Note: the PDK is modified. The flow below ran on ASAP7 with modified .lib files, in which the cells' delays, pin capacitances and power were randomly rescaled. The results are therefore not those of the original ASAP7. The other PDK files (.lef, .gds, wire RC) are unchanged.

<file path="src/rtl/main_control.sv">
// main_control: multicycle Moore control FSM for a MIPS-style datapath with mem_ready handshaking.
module main_control (
  input  logic       clk,
  input  logic       rst,
  input  logic [5:0] opcode,
  input  logic       mem_ready,
  output logic       PCWrite,
  output logic       PCWriteCond,
  output logic       IorD,
  output logic       MemRead,
  output logic       MemWrite,
  output logic       IRWrite,
  output logic       MemtoReg,
  output logic       RegDst,
  output logic       RegWrite,
  output logic       ALUSrcA,
  output logic [1:0] ALUSrcB,
  output logic [1:0] ALU_op,
  output logic [1:0] PCSource,
  output logic       illegal_op,
  output logic [3:0] state
);
  typedef enum logic [3:0] {
    FETCH = 4'd0, DECODE = 4'd1, MEMADR = 4'd2, MEMRD = 4'd3, MEMWB = 4'd4, MEMWR = 4'd5,
    EXEC = 4'd6, ALUWB = 4'd7, BRANCH = 4'd8, JUMP = 4'd9, ADDIEX = 4'd10, ADDIWB = 4'd11
  } state_t;
  localparam logic [5:0] OP_R = 6'b000000, OP_LW = 6'b100011, OP_SW = 6'b101011;
  localparam logic [5:0] OP_BEQ = 6'b000100, OP_J = 6'b000010, OP_ADDI = 6'b001000;
  state_t cur, nxt;
  assign state = cur;
  always_ff @(posedge clk)
    if (rst) cur <= FETCH;
    else cur <= nxt;
  always_comb begin
    nxt = FETCH;
    {PCWrite, PCWriteCond, IorD, MemRead, MemWrite, IRWrite, MemtoReg, RegDst, RegWrite} = '0;
    {ALUSrcA, ALUSrcB, ALU_op, PCSource, illegal_op} = '0;
    case (cur)
      FETCH: begin
        MemRead = 1'b1;
        ALUSrcB = 2'b01;
        IRWrite = mem_ready;
        PCWrite = mem_ready;
        nxt = mem_ready ? DECODE : FETCH;
      end
      DECODE: begin
        ALUSrcB = 2'b11;
        case (opcode)
          OP_R: nxt = EXEC;
          OP_LW, OP_SW: nxt = MEMADR;
          OP_BEQ: nxt = BRANCH;
          OP_J: nxt = JUMP;
          OP_ADDI: nxt = ADDIEX;
          default: illegal_op = 1'b1;
        endcase
      end
      MEMADR: begin
        ALUSrcA = 1'b1;
        ALUSrcB = 2'b10;
        nxt = (opcode == OP_LW) ? MEMRD : MEMWR;
      end
      MEMRD: begin
        MemRead = 1'b1;
        IorD = 1'b1;
        nxt = mem_ready ? MEMWB : MEMRD;
      end
      MEMWB: begin
        RegWrite = 1'b1;
        MemtoReg = 1'b1;
      end
      MEMWR: begin
        MemWrite = 1'b1;
        IorD = 1'b1;
        nxt = mem_ready ? FETCH : MEMWR;
      end
      EXEC: begin
        ALUSrcA = 1'b1;
        ALU_op = 2'b10;
        nxt = ALUWB;
      end
      ALUWB: begin
        RegWrite = 1'b1;
        RegDst = 1'b1;
      end
      BRANCH: begin
        ALUSrcA = 1'b1;
        ALU_op = 2'b01;
        PCWriteCond = 1'b1;
        PCSource = 2'b01;
      end
      JUMP: begin
        PCWrite = 1'b1;
        PCSource = 2'b10;
      end
      ADDIEX: begin
        ALUSrcA = 1'b1;
        ALUSrcB = 2'b10;
        nxt = ADDIWB;
      end
      ADDIWB: RegWrite = 1'b1;
      default: nxt = FETCH;
    endcase
    if (rst) begin
      {PCWrite, PCWriteCond, IorD, MemRead, MemWrite, IRWrite, MemtoReg, RegDst, RegWrite} = '0;
      {ALUSrcA, ALUSrcB, ALU_op, PCSource, illegal_op} = '0;
    end
  end
endmodule

</file>
<file path="config.mk">
export PLATFORM = asap7
export DESIGN_NAME = main_control
export DESIGN_NICKNAME = d
export VERILOG_FILES = /design/src/rtl/main_control.sv
export SDC_FILE = /design/constraint.sdc
export NUM_CORES = 1
export LEC_CHECK = 0
export ABC_AREA = 1
export CORE_MARGIN = 1.5
export CORE_UTILIZATION = 55
export CORNER = WC
export DETAILED_ROUTE_END_ITERATION = 10
export DONT_BUFFER_PORTS = 1
export HOLD_SLACK_MARGIN = 3.0
export MAX_ROUTING_LAYER = M5
export PLACE_DENSITY = 0.76
export REMOVE_ABC_BUFFERS = 1
export SLEW_MARGIN = 15
export SYNTH_ARGS = -nofsm -noshare
export SYNTH_HDL_FRONTEND = slang
export SYNTH_SLANG_ARGS = --single-unit
export WC_NLDM_LIB_FILES = /design/modified/asap7sc7p5t_AO_RVT_SS_nldm_211120.lib /design/modified/asap7sc7p5t_INVBUF_RVT_SS_nldm_220122.lib /design/modified/asap7sc7p5t_OA_RVT_SS_nldm_211120.lib /design/modified/asap7sc7p5t_SIMPLE_RVT_SS_nldm_211120.lib /design/modified/asap7sc7p5t_SEQ_RVT_SS_nldm_220123.lib
</file>
<file path="constraint.sdc">
# times in ps, capacitances in fF
create_clock -name clk -period 390 [get_ports clk]
set_input_delay 19.5 -clock clk [delete_from_list [all_inputs] [get_ports clk]]
set_output_delay 19.5 -clock clk [all_outputs]
set_load 0.5 [all_outputs]
</file>
<file path="asap7_excerpts/config.mk">
# From asap7/config.mk (excerpt)
# The design's config.mk overrides what is set with ?=.
export DONT_USE_CELLS          = *x1p*_ASAP7* *xp*_ASAP7*
export DONT_USE_CELLS          += SDF* ICG*
export IO_PLACER_H             ?= M4
export IO_PLACER_V             ?= M5
export PLACE_DENSITY ?= 0.60
export MIN_ROUTING_LAYER       ?= M2
export MIN_CLK_ROUTING_LAYER   ?= M4
export MAX_ROUTING_LAYER       ?= M7
</file>
<file path="asap7_excerpts/tech.lef">
# From asap7/lef/asap7_tech_1x_201209.lef (excerpt)
LAYER M1
  TYPE ROUTING ;
  DIRECTION VERTICAL ;
  PITCH 0.036 ;
  WIDTH 0.018 ;
END M1
LAYER M2
  TYPE ROUTING ;
  DIRECTION HORIZONTAL ;
  WIDTH 0.018 ;
  PITCH 0.045 0.036 ;
END M2
LAYER M3
  TYPE ROUTING ;
  DIRECTION VERTICAL ;
  PITCH 0.036 ;
  WIDTH 0.018 ;
END M3
LAYER M4
  TYPE ROUTING ;
  DIRECTION HORIZONTAL ;
  PITCH 0.048 ;
  WIDTH 0.024 ;
END M4
LAYER M5
  TYPE ROUTING ;
  DIRECTION VERTICAL ;
  PITCH 0.048 ;
  WIDTH 0.024 ;
END M5
LAYER M6
  TYPE ROUTING ;
  DIRECTION HORIZONTAL ;
  PITCH 0.064 ;
  WIDTH 0.032 ;
END M6
LAYER M7
  TYPE ROUTING ;
  DIRECTION VERTICAL ;
  PITCH 0.064 ;
  WIDTH 0.032 ;
  TYPE ROUTING ;
  DIRECTION VERTICAL ;
END M7
# From asap7/lef/asap7sc7p5t_28_R_1x_220121a.lef (excerpt)
SITE asap7sc7p5t
  CLASS CORE ;
  SIZE 0.054 BY 0.270 ;
END asap7sc7p5t
</file>
<file path="asap7_excerpts/setRC.tcl">
# From asap7/setRC.tcl (excerpt)
# kohm/um and fF/um, for estimates until the routed wires are extracted.
set_layer_rc -layer M2 -resistance 4.62311E-02 -capacitance 1.84542E-01
set_layer_rc -layer M3 -resistance 3.63251E-02 -capacitance 1.53955E-01
set_layer_rc -layer M4 -resistance 2.03083E-02 -capacitance 1.89434E-01
set_layer_rc -layer M5 -resistance 1.93005E-02 -capacitance 1.71593E-01
set_layer_rc -layer M6 -resistance 1.18619E-02 -capacitance 1.76146E-01
set_layer_rc -layer M7 -resistance 1.25311E-02 -capacitance 1.47030E-01
set_wire_rc -signal -resistance 3.23151E-02 -capacitance 1.73323E-01
set_wire_rc -clock -resistance 5.13971E-02 -capacitance 1.44549E-01
</file>
<file path="asap7_excerpts/modified/cells.lib">
/* modified .lib (not the original values) */
/* An excerpt, not the whole library; the values are the modified ones that the flow read. It holds,
   for a selection of cell families, the type with the most total area after synthesis of the first
   run. Some cells of the worst setup path after synthesis of the first run are included. Some of
   that path's arcs have their delay table, with only the index points near the path's slews and
   loads. Where several tables fit an arc's edges, the slowest sets its delay; tables that set no
   delay on this path are left out. Further tables are examples, with their first few index points
   only. All files have the units and conditions of the first. Other cells, attributes and tables
   are omitted. */
/* /design/modified/asap7sc7p5t_AO_RVT_SS_nldm_211120.lib (modified) */
library (asap7sc7p5t_AO_RVT_SS_nldm_211120) {
  delay_model : table_lookup;
  capacitive_load_unit (1,ff);
  leakage_power_unit : "1pW";
  time_unit : "1ps";
  voltage_unit : "1V";
  nom_voltage : 0.63;
  lu_table_template (delay_template_7x7_x1) {
    variable_1 : input_net_transition;
    variable_2 : total_output_net_capacitance;
  }
  cell (AOI21x1_ASAP7_75t_R) {
    area : 0.11664;
    leakage_power () {
      value : 687.333;
    }
    pin (Y) {
      direction : output;
      function : "(!A1 * !B) + (!A2 * !B)";
      timing () {
        related_pin : "B";
        timing_sense : negative_unate;
        timing_type : combinational;
        when : "(A1 * !A2)";
        cell_rise (delay_template_7x7_x1) {
          index_1 ("40, 80");
          index_2 ("0.36, 0.72, 1.44");
          values ( \
            "30.1887, 34.6788, 42.8035", \
            "37.7676, 43.8526, 54.5614" \
          );
        }
      }
    }
    pin (A1) {
      direction : input;
      capacitance : 0.833855;
    }
    pin (A2) {
      direction : input;
      capacitance : 0.717135;
    }
    pin (B) {
      direction : input;
      capacitance : 0.863743;
    }
  }
}
/* /design/modified/asap7sc7p5t_INVBUF_RVT_SS_nldm_220122.lib (modified) */
library (asap7sc7p5t_INVBUF_RVT_SS_nldm_211120) {
  lu_table_template (delay_template_7x7_x1) {
    variable_1 : input_net_transition;
    variable_2 : total_output_net_capacitance;
  }
  cell (BUFx2_ASAP7_75t_R) {
    area : 0.0729;
    leakage_power () {
      value : 735.501;
    }
    pin (Y) {
      direction : output;
      function : "A";
      timing () {
        related_pin : "A";
        timing_sense : positive_unate;
        timing_type : combinational;
        cell_rise (delay_template_7x7_x1) {
          index_1 ("5, 10");
          index_2 ("1.44, 2.88");
          values ( \
            "29.2885, 35.6458", \
            "31.565, 37.9507" \
          );
        }
      }
    }
    pin (A) {
      direction : input;
      capacitance : 0.49637;
    }
  }
  cell (INVx1_ASAP7_75t_R) {
    area : 0.04374;
    leakage_power () {
      value : 247.505;
    }
    pin (Y) {
      direction : output;
      function : "!A";
      timing () {
        related_pin : "A";
        timing_sense : negative_unate;
        timing_type : combinational;
        cell_rise (delay_template_7x7_x1) {
          index_1 ("10, 20, 40");
          index_2 ("0.72, 1.44");
          values ( \
            "19.197, 26.9372", \
            "24.9444, 32.8472", \
            "33.075, 43.995" \
          );
        }
      }
    }
    pin (A) {
      direction : input;
      capacitance : 0.590341;
    }
  }
  cell (INVx5_ASAP7_75t_R) {
    area : 0.10206;
    pin (Y) {
      direction : output;
      function : "!A";
      timing () {
        related_pin : "A";
        timing_sense : negative_unate;
        timing_type : combinational;
        cell_fall (delay_template_7x7_x1) {
          index_1 ("160, 320");
          index_2 ("2.88, 5.76");
          values ( \
            "46.999, 63.1838", \
            "62.3433, 85.5235" \
          );
        }
      }
    }
    pin (A) {
      direction : input;
      capacitance : 2.75175;
    }
  }
}
/* /design/modified/asap7sc7p5t_OA_RVT_SS_nldm_211120.lib (modified) */
library (asap7sc7p5t_OA_RVT_SS_nldm_211120) {
  lu_table_template (delay_template_7x7_x1) {
    variable_1 : input_net_transition;
    variable_2 : total_output_net_capacitance;
  }
  cell (OAI21x1_ASAP7_75t_R) {
    area : 0.11664;
    leakage_power () {
      value : 1145.53;
    }
    pin (Y) {
      direction : output;
      function : "(!A1 * !A2) + (!B)";
      timing () {
        related_pin : "A2";
        timing_sense : negative_unate;
        timing_type : combinational;
        cell_fall (delay_template_7x7_x1) {
          index_1 ("10, 20, 40, 80, 160");
          index_2 ("0.72, 1.44, 2.88, 5.76, 11.52");
          values ( \
            "12.3579, 15.5577, 21.8697, 34.47, 59.5622", \
            "14.9205, 18.25, 24.5321, 37.1609, 62.2959", \
            "18.8855, 22.7291, 29.7873, 42.5537, 67.5374", \
            "24.6344, 29.6402, 38.1555, 52.697, 78.3975", \
            "32.2809, 39.1273, 50.472, 68.7485, 98.4103" \
          );
        }
      }
    }
    pin (A1) {
      direction : input;
      capacitance : 0.853439;
    }
    pin (A2) {
      direction : input;
      capacitance : 0.725725;
    }
    pin (B) {
      direction : input;
      capacitance : 0.969075;
    }
  }
}
/* /design/modified/asap7sc7p5t_SIMPLE_RVT_SS_nldm_211120.lib (modified) */
library (asap7sc7p5t_SIMPLE_RVT_SS_nldm_211120) {
  lu_table_template (delay_template_7x7_x1) {
    variable_1 : input_net_transition;
    variable_2 : total_output_net_capacitance;
  }
  power_lut_template (power_template_7x7_x1) {
    variable_1 : input_transition_time;
    variable_2 : total_output_net_capacitance;
  }
  cell (AND3x1_ASAP7_75t_R) {
    area : 0.08748;
    leakage_power () {
      value : 889.602;
    }
    pin (Y) {
      direction : output;
      function : "(A * B * C)";
      timing () {
        related_pin : "A";
        timing_sense : positive_unate;
        timing_type : combinational;
        cell_rise (delay_template_7x7_x1) {
          index_1 ("5, 10, 20");
          index_2 ("0.72, 1.44, 2.88");
          values ( \
            "28.1558, 33.2778, 42.1636", \
            "29.2186, 34.3104, 43.2216", \
            "31.6548, 36.7615, 45.6665" \
          );
        }
      }
      internal_power () {
        related_pin : "C";
        rise_power (power_template_7x7_x1) {
          index_1 ("5, 10, 20");
          index_2 ("0.72, 1.44");
          values ( \
            "0.120349, 0.124821", \
            "0.117477, 0.12185", \
            "0.113476, 0.117572" \
          );
        }
      }
    }
    pin (A) {
      direction : input;
      capacitance : 0.411501;
    }
    pin (B) {
      direction : input;
      capacitance : 0.38335;
    }
    pin (C) {
      direction : input;
      capacitance : 0.382757;
    }
  }
  cell (NAND2x1_ASAP7_75t_R) {
    area : 0.08748;
    leakage_power () {
      value : 509.95;
    }
    pin (Y) {
      direction : output;
      function : "(!A) + (!B)";
      timing () {
        related_pin : "A";
        timing_sense : negative_unate;
        timing_type : combinational;
        cell_rise (delay_template_7x7_x1) {
          index_1 ("5, 10");
          index_2 ("0.72, 1.44");
          values ( \
            "17.8135, 23.4619", \
            "19.7702, 25.4671" \
          );
        }
      }
      internal_power () {
        related_pin : "B";
        rise_power (power_template_7x7_x1) {
          index_1 ("5, 10");
          index_2 ("0.72, 1.44, 2.88");
          values ( \
            "0.182704, 0.188419, 0.192576", \
            "0.1752, 0.182356, 0.187312" \
          );
        }
      }
    }
    pin (A) {
      direction : input;
      capacitance : 0.684425;
    }
    pin (B) {
      direction : input;
      capacitance : 0.684089;
    }
  }
  cell (NOR2x1_ASAP7_75t_R) {
    area : 0.08748;
    leakage_power () {
      value : 716.841;
    }
    pin (Y) {
      direction : output;
      function : "(!A * !B)";
    }
    pin (A) {
      direction : input;
      capacitance : 0.714556;
    }
    pin (B) {
      direction : input;
      capacitance : 0.726297;
    }
  }
  cell (NOR2x2_ASAP7_75t_R) {
    area : 0.1458;
    pin (Y) {
      direction : output;
      function : "(!A * !B)";
      timing () {
        related_pin : "B";
        timing_sense : negative_unate;
        timing_type : combinational;
        cell_rise (delay_template_7x7_x1) {
          index_1 ("40, 80, 160");
          index_2 ("1.44, 2.88");
          values ( \
            "25.0987, 32.7629", \
            "31.0503, 41.3613", \
            "37.5874, 51.6209" \
          );
        }
      }
    }
    pin (A) {
      direction : input;
      capacitance : 1.3757;
    }
    pin (B) {
      direction : input;
      capacitance : 1.46469;
    }
  }
  cell (OR2x2_ASAP7_75t_R) {
    area : 0.08748;
    leakage_power () {
      value : 1124.92;
    }
    pin (Y) {
      direction : output;
      function : "(A) + (B)";
      timing () {
        related_pin : "A";
        timing_sense : positive_unate;
        timing_type : combinational;
        cell_rise (delay_template_7x7_x1) {
          index_1 ("5, 10, 20");
          index_2 ("1.44, 2.88");
          values ( \
            "31.0105, 37.3183", \
            "33.2491, 39.5509", \
            "37.4907, 43.7763" \
          );
        }
      }
    }
    pin (A) {
      direction : input;
      capacitance : 0.482495;
    }
    pin (B) {
      direction : input;
      capacitance : 0.496557;
    }
  }
  cell (XOR2x2_ASAP7_75t_R) {
    area : 0.16038;
    leakage_power () {
      value : 2271.16;
    }
    pin (Y) {
      direction : output;
      function : "(A * !B) + (!A * B)";
      timing () {
        related_pin : "A";
        timing_sense : positive_unate;
        timing_type : combinational;
        when : "!B";
        cell_rise (delay_template_7x7_x1) {
          index_1 ("5, 10, 20");
          index_2 ("1.44, 2.88");
          values ( \
            "47.947, 56.8092", \
            "50.0611, 58.9044", \
            "53.7031, 62.5461" \
          );
        }
      }
    }
    pin (A) {
      direction : input;
      capacitance : 0.626969;
    }
    pin (B) {
      direction : input;
      capacitance : 0.666855;
    }
  }
}
/* /design/modified/asap7sc7p5t_SEQ_RVT_SS_nldm_220123.lib (modified) */
library (asap7sc7p5t_SEQ_RVT_SS_nldm_220123) {
  lu_table_template (delay_template_7x7) {
    variable_1 : input_net_transition;
    variable_2 : total_output_net_capacitance;
  }
  power_lut_template (passive_power_template_7x1) {
    variable_1 : input_transition_time;
  }
  cell (DFFHQNx1_ASAP7_75t_R) {
    area : 0.2916;
    leakage_power () {
      value : 1794.5;
    }
    pin (QN) {
      direction : output;
      function : "IQN";
      timing () {
        related_pin : "CLK";
        timing_sense : non_unate;
        timing_type : rising_edge;
        cell_rise (delay_template_7x7) {
          index_1 ("5, 10");
          index_2 ("5.76, 11.52, 23.04");
          values ( \
            "186.167, 250.385, 375.346", \
            "189.216, 253.439, 378.399" \
          );
        }
      }
    }
    pin (CLK) {
      direction : input;
      capacitance : 0.361777;
      internal_power () {
        when : "(!D * !QN)";
        fall_power (passive_power_template_7x1) {
          index_1 ("5, 10");
          values ( \
            "0.564128, 0.561499" \
          );
        }
      }
    }
    pin (D) {
      direction : input;
      capacitance : 0.425028;
    }
    ff (IQN,IQNN) {
      clocked_on : "CLK";
      next_state : "!D";
    }
  }
}
</file>
# results with the modified .lib
## Word level (Yosys, flattened, before mapping)

Index checks and enable logic that the tools add are counted.

- $add $sub $neg: 0
- $mul: 0
- Divide/modulo/power cells: 0
- Magnitude comparators: 0
- Equality and inequality tests: 16
- Shifts and indexed selects: 0
- Mux-type cells: 35
- Bitwise gates (word level): 0
- Reduce and logical (&&, ||, !) cells: 9

Operators with widths:

| operator | count |
|---|---|
| $pmux 4 s7 | 1 |
| $mux 1 | 23 |
| $pmux 4 s5 | 1 |
| $eq 4x3->1 const B | 4 |
| $eq 4x4->1 const B | 4 |
| $eq 6x6->1 const B | 2 |
| $mux 3 | 3 |
| $eq 4x2->1 const B | 2 |
| $pmux 2 s2 | 2 |
| $reduce_or 2->1 | 4 |
| $eq 6x2->1 const B | 1 |
| $eq 6x3->1 const B | 1 |
| $eq 6x4->1 const B | 1 |
| $logic_not 6->1 | 1 |
| $mux 2 | 3 |
| $pmux 2 s3 | 1 |
| $reduce_or 6->1 | 1 |
| $eq 4x1->1 const B | 1 |
| $logic_not 4->1 | 1 |
| $reduce_or 4->1 | 1 |
| $reduce_or 3->1 | 1 |
| $pmux 1 s2 | 1 |

- Register bits: 4
- Bits in latches: 0
- RAM bits: 0
- Bits in read-only memories: 0
- Input port bits: 9
- Output and inout port bits: 21
- Memories kept: 0

## Longest topological paths before layout

Gate-level depths: netlist of the first run.

- Depth after elaboration: 5
- Mapped depth: 7
- Mapped depth without buffers: 6

## Worst setup path after synthesis of the first run

OpenSTA, ideal clock, no wires.

- Path kind: reg2reg
- From: register cur[3], in the netlist state[3]
- To: register cur[0], in the netlist state[0]
- Arrival time: 387.4 ps
- Slack: -47.7 ps
- Cell stages (with the launch flop): 7
- Path buffers: 0
- Clock period less this slack: 437.7 ps
- Cells stage by stage: DFFHQNx1 -> INVx5 -> NOR2x2 -> OAI21x1 -> INVx1 -> OAI21x1 -> AOI21x1

- Longest elaborated chain between the ends: 2
- Elaborated cells on any way between the ends: 8
- Those cells by class: eq/ne (6); mux (1); reduce/logical (1)

RTL lines:

| element | line | source |
|---|---|---|
| start: declaration | 29 | `state_t cur, nxt;` |
| start signal: assignment | 33 | `else cur <= nxt;` |
| $eq 4x4->1 (tied with other cells) | 38 | `case (cur)` |
| $pmux 4 s7 (*) | 38 |  |

Mark *: on every way between the ends. The rest lies on a longest branch, timed or not.
A chain may end at the register's enable or synchronous reset.

## Worst setup path in the final report of the first run

- From: register cur[3], in the netlist state[3]
- To: output RegWrite

- Longest elaborated chain between the ends: 4
- Elaborated cells on any way between the ends: 6
- Those cells by class: eq/ne (3); mux (2); reduce/logical (1)

RTL lines:

| element | line | source |
|---|---|---|
| $eq 4x4->1 or $eq 4x3->1 (tied branches) | 38 |  |
| $reduce_or 3->1 (no source line) (*) | - |  |
| $mux 1 (*) | 38 |  |
| $mux 1 (*) | 103 | `if (rst) begin` |
| end: declaration | 15 | `output logic RegWrite,` |

Marked as above.

## Cells and area after synthesis of the first run, for the excerpt's cell types

Cells by type:

| cell | count | total area (sq um) |
|---|---|---|
| AND3x1 | 15 | 1.312 |
| DFFHQNx1 | 4 | 1.166 |
| NAND2x1 | 11 | 0.962 |
| OAI21x1 | 7 | 0.816 |
| BUFx2 | 10 | 0.729 |
| NOR2x1 | 8 | 0.700 |
| AOI21x1 | 5 | 0.583 |
| NOR2x2 | 4 | 0.583 |
| INVx1 | 9 | 0.394 |
| XOR2x2 | 2 | 0.321 |
| INVx5 | 1 | 0.102 |
| OR2x2 | 1 | 0.087 |
| types not in the excerpt (10) | 30 | 2.945 |
| all cells | 107 | 10.702 |

## Worst setup path after synthesis of the first run, arc by arc

OpenSTA, ideal clock, no wires.

- Path kind: reg2reg
- Clock arrival at the launching flip-flop: 0.0 ps

Arc by arc:

| cell | arc | transitions | slew at the input (ps) | load capacitance (fF) | cell delay (ps) |
|---|---|---|---|---|---|
| DFFHQNx1 | CLK to QN | rise to rise | 0.0 | 6.93 | 196.1 |
| INVx5 | A to Y | rise to fall | 190.8 | 1.96 | 44.4 |
| NOR2x2 | B to Y | fall to rise | 57.6 | 2.61 | 34.9 |
| OAI21x1 | A2 to Y | rise to fall | 56.7 | 0.96 | 22.7 |
| INVx1 | A to Y | fall to rise | 27.6 | 0.73 | 28.1 |
| OAI21x1 | A2 to Y | rise to fall | 31.9 | 3.30 | 29.5 |
| AOI21x1 | B to Y | fall to rise | 43.5 | 0.43 | 31.7 |

- Arrival time: 387.4 ps
- Data required time: 339.7 ps
- Slack: -47.7 ps

# results with the modified .lib
==> results.txt, run 1 <==
kind of critical path = flip-flop to primary output
setup violators final = 15
Detailed Route WL = 283 um
global-route wire length before repair = 444 um
synthesized-area fraction occupied by adder cells = 0%
post-DP HPWL = 187 um
GRT Util Overall = 8.06%
required time of the critical path = 371 ps
max-cap check violation count = 0
pin count of the biggest net entering global routing = 13
worst-path fanout max = 6
setup TNS = -357 ps
flops & latches, synth = 4
Final period util = 110%
via/cell ratio = 6.18
Fin. Hold Viols = 0
Gate Count Post-Synth = 107
RSZ-0062 raised after global routing = true
Worst Max-Slew Pin Slew = 178 ps
synth unique cells = 22
register area share after synthesis = 10.9%
area share of and/or/nand/nor cells after synthesis = 46.7%
starting density of the core = 60.4%
total number of vias = 976
placed cell area = 11.8 um2
mapped cell area = 10.7 um2
antenna-violating nets left = 0
Boundary Pins = 30
core area = 17.7 um2
Setup crit end kind = primary output
DIE HEIGHT = 7.41 um
P_leak = 116 nW
fillcell total = 90
f_max = 2.33 GHz
Rel. slew slack = 44.3%
grt total ovfl = 0
die area = 54.9 um2
commonest non-fill, non-tap cell in the layout = BUFx3
Max IR drop VDD = 1470 uV
post-synthesis xor/xnor area fraction = 3.00%
setup ws final = -39.3 ps
area occupied by multi-input gates = 7.70 um2
max reg flops = 4
post-route DRC violation count = 0
status = finished, violations left
failing checks = negative setup slack
DR pass1 iterations = 2
minimum clock period = 429 ps
Horiz. Die Dim = 7.41 um
average size of a mapped cell = 0.100 um2
clock sink total = 4
worst clock skew = 2.96 ps
H-tree levels = 1
Skew-Pair Late Insertion Delay = 61 ps
most frequent cells in the layout = 24 x BUFx3, 14 x AND3x1, 11 x NAND2x1
final instance area = 14.1 um2
PortBufs = 0
CP arrival = 410 ps
Num CTS Buffers = 3
post-synthesis compound-gate area fraction = 20.4%
Hold Crit Class = input port to flip-flop
post-DR wirelength/cell = 1.79 um
Pwr Density = 2720 nW/um2
GP Congestion = 0.490
CTS tree = built
Syn-to-layout area delta = 31.3%
layout cell share with drive strength beyond 1 = 53.1%
clk slew on worst S/H paths = 15 ps
vias in the first global route = 901
register area = 1.17 um2
largest family of logic cells by synthesized area = simple AND/OR/NAND/NOR gates
drt first-iter violations = 18
Worst Setup Start Kind = flip-flop
diodes inserted = 0
Ys Warns = 1
CTS root buf = BUFx2
Clock Path Buffers = 2
Max Transition Viols Final = 0
number of cell rows = 15
Nets = 139
final timing paths:
check / start / slack, ps / cells after the start / to
max reg2reg: state[1]$_SDFF_PP0_ / -35 / 7 / state[0]$_SDFF_PP0_
max: state[3]$_SDFF_PP0_ / -39 / 4 / RegWrite
min reg2reg: state[3]$_SDFF_PP0_ / 221 / 4 / state[1]$_SDFF_PP0_
min: opcode[0] / 5 / 4 / state[3]$_SDFF_PP0_
layer usage:
metal	global-route usage (%)	up-vias	wire length (um)
M3	13.4	67	145
M1	-	372	-
M2	11.2	514	91
M5	1.85	0	18
M4	3.43	23	27
M7	-	-	0
M6	-	0	0
logic make-up (layout without fill, tap and decap cells):
group,Yosys count,in the layout
simple gates,53,53
buf+inv,28,49
xor+xnor,2,2
compound gates,20,20
flops,4,4
final cells by class:
| class | instances | share of cell area (%) |
|---|---|---|
| flip-flops and latches | 4 | 8.30 |
| multi-input cells | 75 | 54.8 |
| inverters | 13 | 5.39 |
| repair buffers | 33 | 23.8 |
| clock buffers | 3 | 1.56 |
| well taps | 30 | 6.22 |
per-stage QoR:
step	utilization [%]	setup WS [ps]	hold WS, ps	std cells	power, mW
2_1_floorplan	-	-52.0	50.0	92	0.0228
3_3_place_gp	66.3	-16.1	58.1	138	0.0254
3_5_place_dp	66.3	-22.7	59.0	138	0.0255
4_1_cts	77.0	-31.2	5.14	154	0.0380
5_1_grt	79.3	-55.1	4.17	158	0.0397
6_report	79.3	-39.3	5.22	158	0.0382
power breakdown:
part / switching, mW / internal, mW
combinational: 0.00668 / 0.00928
sequential: 0.000182 / 0.0125
clock: 0.00338 / 0.00604
total: 0.0102 / 0.0279
cells in the mapped netlist:
master | count | share of area, %
DFFHQNx1 | 4 | 11
INVx5 | 1 | 0.95
OR2x2 | 1 | 0.82
AND2x2 | 12 | 9.8
BUFx6f | 2 | 2.7
INVx4 | 2 | 1.6
OAI21x1 | 7 | 7.6
NAND3x1 | 1 | 1.5
NOR2x1 | 8 | 6.5
INVx1 | 9 | 3.7
AO21x1 | 3 | 2.5
XOR2x2 | 2 | 3.0
OA211x2 | 1 | 1.1
NAND2x1 | 11 | 9.0
AND2x4 | 1 | 1.4
BUFx2 | 10 | 6.8
OA21x2 | 4 | 3.8
AND3x1 | 15 | 12
NOR2x2 | 4 | 5.4
INVx3 | 1 | 0.68
AOI21x1 | 5 | 5.4
BUFx3 | 3 | 2.5
critical path: stages (launching register included):
cell,delay [ps]
DFFHQNx1,131
BUFx6f,55
BUFx3,38
XOR2x2,75
AO21x1,49
what timing repair did:
action                                  4_1_cts  5_1_grt
endpoints found under the setup margin       19       18
hold endpoints to repair                      1        0
resized for setup                            12        2
setup buffers                                12        4
hold buffers                                  1        0
pin swaps                                     6        5
Note: power is estimated with default switching activity, not from simulation.
==> run 2, diff against run 1 <==
Settings changed: RECOVER_POWER set to 100.
# results with the modified .lib
==> run 2 against run 1 <==
Effect of this change: the flow still finishes with violations (negative setup slack); die area unchanged; first-iteration DRC count unchanged; design area decreased by 0.10%; fmax about the same; clock skew unchanged; largest power group unchanged.
==> results.txt, run 2 (same netlist as run 1, synthesis figures left out) <==
failing checks = negative setup slack
number of cell rows = 15
total number of vias = 977
Syn-to-layout area delta = 31.2%
pin count of the biggest net entering global routing = 13
Clock Path Buffers = 2
R2R Setup Slk = -35 ps
Skew-Pair Late Insertion Delay = 61 ps
Non-Filler Instances = 158
Setup crit end kind = primary output
CP arrival = 410 ps
worst reg2reg path startpoint = state[1]$_SDFF_PP0_
post-route DRC violation count = 0
Boundary Pins = 30
PortBufs = 0
Routed M2 length = 91 um
routed wire length on M4 = 27 um
worst-path fanout max = 6
layout cell share with drive strength beyond 1 = 53.1%
die area = 54.9 um2
vias in the first global route = 901
Max IR drop VDD = 1470 uV
Rel. slew slack = 44.4%
Fin. Hold Viols = 0
post-DP HPWL = 187 um
diodes inserted = 0
worst clock skew = 2.96 ps
Slowest cell on crit path = DFFHQNx1
register area = 1.17 um2
# placed instances = 138
antenna-violating nets left = 0
Pwr Density = 2720 nW/um2
post-DR wirelength/cell = 1.79 um
drt first-iter violations = 18
HP Start = opcode[0]
max reg flops = 4
via/cell ratio = 6.18
GP Congestion = 0.490
grt total ovfl = 0
global-route wire length before repair = 444 um
CP top delay family = flip-flops
core area = 17.7 um2
Worst Setup Start Kind = flip-flop
Nets = 139
clock sink total = 4
final instance area = 14.0 um2
commonest non-fill, non-tap cell in the layout = BUFx3
starting density of the core = 60.4%
Num CTS Buffers = 3
DR pass1 iterations = 2
r2r worst-path depth = 7
f_max = 2.33 GHz
fillcell total = 91
CTS root buf = BUFx2
Max Transition Viols Final = 0
Reg-to-Reg End = state[0]$_SDFF_PP0_
crit path from = state[3]$_SDFF_PP0_
CP max stage delay = 131 ps
setup ws final = -39.2 ps
critical path depth in cells = 4
Horiz. Die Dim = 7.41 um
area occupied by multi-input gates = 7.70 um2
Worst Max-Slew Pin Slew = 178 ps
Hold Crit Class = input port to flip-flop
WP buf/inv = 2
setup TNS = -364 ps
CTS tree = built
Detailed Route WL = 283 um
routed wl M3 = 145 um
minimum clock period = 429 ps
GRT Util Overall = 8.06%
kind of critical path = flip-flop to primary output
P_leak = 116 nW
Pwr Total = 38.2 uW
Final period util = 110%
DIE HEIGHT = 7.41 um
placed cell area = 11.8 um2
clk slew on worst S/H paths = 15 ps
H-tree levels = 1
setup violators final = 15
status = finished, violations left
crit path to = RegWrite
max-cap check violation count = 0
most frequent cells in the layout = 23 x BUFx3, 14 x AND3x1, 11 x NAND2x1
RSZ-0062 raised after global routing = true
critical-path cell list = BUFx6f -> BUFx3 -> XOR2x2 -> AO21x1
required time of the critical path = 371 ps
[run 2: cell types whose count changed in the layout (fill, tap and decap cells not counted)]
cell	previous run	this run
BUFx2	4	5
BUFx3	24	23
[run 2: power by group]
part	internal (mW)	leakage (nW)	switching, mW	total (mW)
clock	0.00604	1.10	0.00338	0.00941
combinational	0.00924	109	0.00668	0.0160
sequential	0.0125	6.00	0.000178	0.0127
[run 2: worst register-to-register path, stage delays in order (launching register included)]
cell	delay, ps
DFFHQNx1	123
BUFx3	55
INVx4	28
NOR2x2	31
BUFx3	42
OA21x2	33
OAI21x1	27
AOI21x1	44
[run 2: layout make-up]
class | count | area share [%]
clock buffer | 3 | 1.56
sequential | 4 | 8.31
multi-input combinational | 75 | 54.8
inverter | 13 | 5.40
tap | 30 | 6.23
timing repair buffer | 33 | 23.7
[run 2: timing repair]
action / CTS / global route
setup endpoints to repair: 19 / 18
cloned: 0 / 0
hold buffers: 1 / 0
gates resized for setup: 12 / 2
endpoints found under the hold margin: 1 / 0
pin swaps: 6 / 5
setup buffers: 12 / 4
[run 2: per-layer routing]
| layer | vias to the layer above | share of wire [%] | global-route usage [%] |
|---|---|---|---|
| M3 | 67 | 51 | 13.4 |
| M5 | 0 | 6.4 | 1.85 |
| M7 | - | 0 | - |
| M2 | 515 | 32 | 11.2 |
| M1 | 372 | - | - |
| M6 | 0 | 0 | - |
| M4 | 23 | 9.5 | 3.43 |
[run 2: worst min path at each step]
stage | cells after the start | slack, ps | end
after floorplan | 3 | 50 | state[2]$_SDFF_PP0_
after global placement | 3 | 58 | state[2]$_SDFF_PP0_
after detailed placement | 3 | 59 | state[2]$_SDFF_PP0_
after CTS | 4 | 5 | state[3]$_SDFF_PP0_
after global routing | 4 | 4 | state[3]$_SDFF_PP0_
final | 4 | 5 | state[3]$_SDFF_PP0_
[run 2: metrics by stage]
| step | worst slack, ps | util, % | hold slack [ps] |
|---|---|---|---|
| 2_1_floorplan | -52.0 | - | 50.0 |
| 3_3_place_gp | -16.1 | 66.3 | 58.1 |
| 3_5_place_dp | -22.7 | 66.3 | 59.0 |
| 4_1_cts | -31.2 | 77.0 | 5.14 |
| 5_1_grt | -55.1 | 79.3 | 4.17 |
| 6_report | -39.2 | 79.3 | 5.22 |
==> run 3, diff against run 2 <==
Clock period 390 ps to 350 ps, I/O delays scaled along.
# results with the modified .lib
==> run 3 against run 2 <==
Effect of this change: the flow still finishes with violations (negative setup slack); first-iteration DRC count decreased by 78%; worst setup slack got worse by 37 ps; global-route usage increased by 0.18 points; clock power increased by 12%; register-to-register slack got worse by 39 ps; sequential power increased by 12%; combinational power increased by 29%; die area unchanged; sequential share of layout area decreased by 0.37 points; sequential cell count unchanged; core utilization increased by 3.7 points; highest routed layer unchanged.
==> results.txt, run 3 (same netlist as run 1, synthesis figures left out) <==
Syn-to-layout area delta = 37.3%
Pwr Density = 3090 nW/um2
# placed instances = 143
Worst Max-Slew Pin Slew = 178 ps
antenna-violating nets left = 0
Nets = 144
crit path from = state[2]$_SDFF_PP0_
drt first-iter violations = 4
most frequent cells in the layout = 25 x BUFx3, 14 x AND3x1, 11 x NAND2x1
via/cell ratio = 6.09
Horiz. Die Dim = 7.41 um
clock sink total = 4
number of cell rows = 15
Boundary Pins = 30
Max IR drop VDD = 1120 uV
status = finished, violations left
P_leak = 121 nW
starting density of the core = 60.4%
Final period util = 122%
Skew-Pair Late Insertion Delay = 61 ps
utilization after layout = 83.0%
post-route DRC violation count = 0
hold depth = 4
total number of vias = 992
Pwr Total = 45.3 uW
fillcell total = 84
setup violators final = 23
core area = 17.7 um2
Detailed Route WL = 278 um
Setup crit end kind = primary output
Rel. slew slack = 44.3%
CTS tree = built
vias in the first global route = 962
r2r worst-path depth = 8
layout cell share with drive strength beyond 1 = 54.9%
Hold Crit Class = input port to flip-flop
H-tree levels = 1
failing checks = negative setup slack
CP arrival = 408 ps
setup ws final = -75.9 ps
R2R Setup Slk = -74 ps
register area = 1.17 um2
Clock Path Buffers = 2
die area = 54.9 um2
worst-path fanout max = 4
clk slew on worst S/H paths = 15 ps
Max Transition Viols Final = 0
f_max = 2.35 GHz
minimum clock period = 426 ps
max-cap check violation count = 0
worst reg2reg path startpoint = state[3]$_SDFF_PP0_
Fin. Hold Viols = 0
Reg-to-Reg End = state[0]$_SDFF_PP0_
GP Congestion = 0.507
kind of critical path = flip-flop to primary output
post-DR wirelength/cell = 1.71 um
HP Start = opcode[4]
GRT Util Overall = 8.25%
Worst Setup Start Kind = flip-flop
commonest non-fill, non-tap cell in the layout = BUFx3
diodes inserted = 0
max reg flops = 4
Hold Path End = state[3]$_SDFF_PP0_
DR pass1 iterations = 2
Num CTS Buffers = 3
global-route wire length before repair = 453 um
grt total ovfl = 0
required time of the critical path = 333 ps
Non-Filler Instances = 163
CTS root buf = BUFx2
PortBufs = 0
worst clock skew = 3.18 ps
RSZ-0062 raised after global routing = true
DIE HEIGHT = 7.41 um
pin count of the biggest net entering global routing = 13
area occupied by multi-input gates = 7.76 um2
post-DP HPWL = 187 um
run 3: changes by cell type in the layout (fill, tap and decap cells not counted), sizes merged:
cell	previous run	this run
BUF	36	41
run 3: worst max-delay path: stages (launching register included):
cell and delay (ps):
DFFHQNx1 137, BUFx3 56, INVx4 25, NOR2x2 24
BUFx6f 38, AO21x1 45, AND3x1 22
run 3: worst max-delay path by stage:
stage / end / cells after the start / slack [ps]
after CTS: IorD / 6 / -70
after global placement: state[2]$_SDFF_PP0_ / 6 / -57
after detailed placement: state[0]$_SDFF_PP0_ / 6 / -62
final: ALUSrcA / 6 / -76
after global routing: ALUSrcA / 6 / -91
after floorplan: state[0]$_SDFF_PP0_ / 6 / -92
run 3: per-layer routing:
layer | routed length, um | up-vias | global-route usage [%]
M1 | - | 382 | -
M2 | 96 | 518 | 11.7
M3 | 136 | 69 | 13.4
M4 | 22 | 23 | 2.48
M5 | 23 | 0 | 3.19
M6 | 0 | 0 | -
M7 | 0 | - | -
run 3: repair_timing:
action | CTS | global route
resized for setup | 15 | 2
hold buffers | 2 | 0
setup buffers | 13 | 2
endpoints found under the hold margin | 2 | 0
pin swaps | 10 | 6
setup endpoints to repair | 23 | 23
cloned | 0 | 0
run 3: final cells by class:
| type | instances | share of cell area (%) |
|---|---|---|
| Timing Repair Buffer | 38 | 26.6 |
| Clock buffer | 3 | 1.49 |
| Multi-Input combinational cell | 75 | 52.8 |
| Sequential cell | 4 | 7.94 |
| Tap cell | 30 | 5.95 |
| Inverter | 13 | 5.26 |
run 3: stage by stage:
stage / hold WS, ps / cell area, um2 / setup slack (ps) / setup TNS, ps
final: 12.0 / 14.7 / -75.9 / -1219
after global routing: 9.48 / 14.7 / -91.3 / -1514
after CTS: 8.57 / 14.5 / -69.9 / -1013
after detailed placement: 57.1 / 12.2 / -61.7 / -410
after global placement: 56.5 / 12.2 / -56.6 / -360
after floorplan: 48.0 / 9.42 / -92.0 / -452
run 3: report_power, final:
part	total, mW	switching [mW]	internal (mW)
Sequential	0.0142	0.000213	0.0140
Combinational	0.0206	0.00793	0.0126
Clock	0.0105	0.00379	0.00673
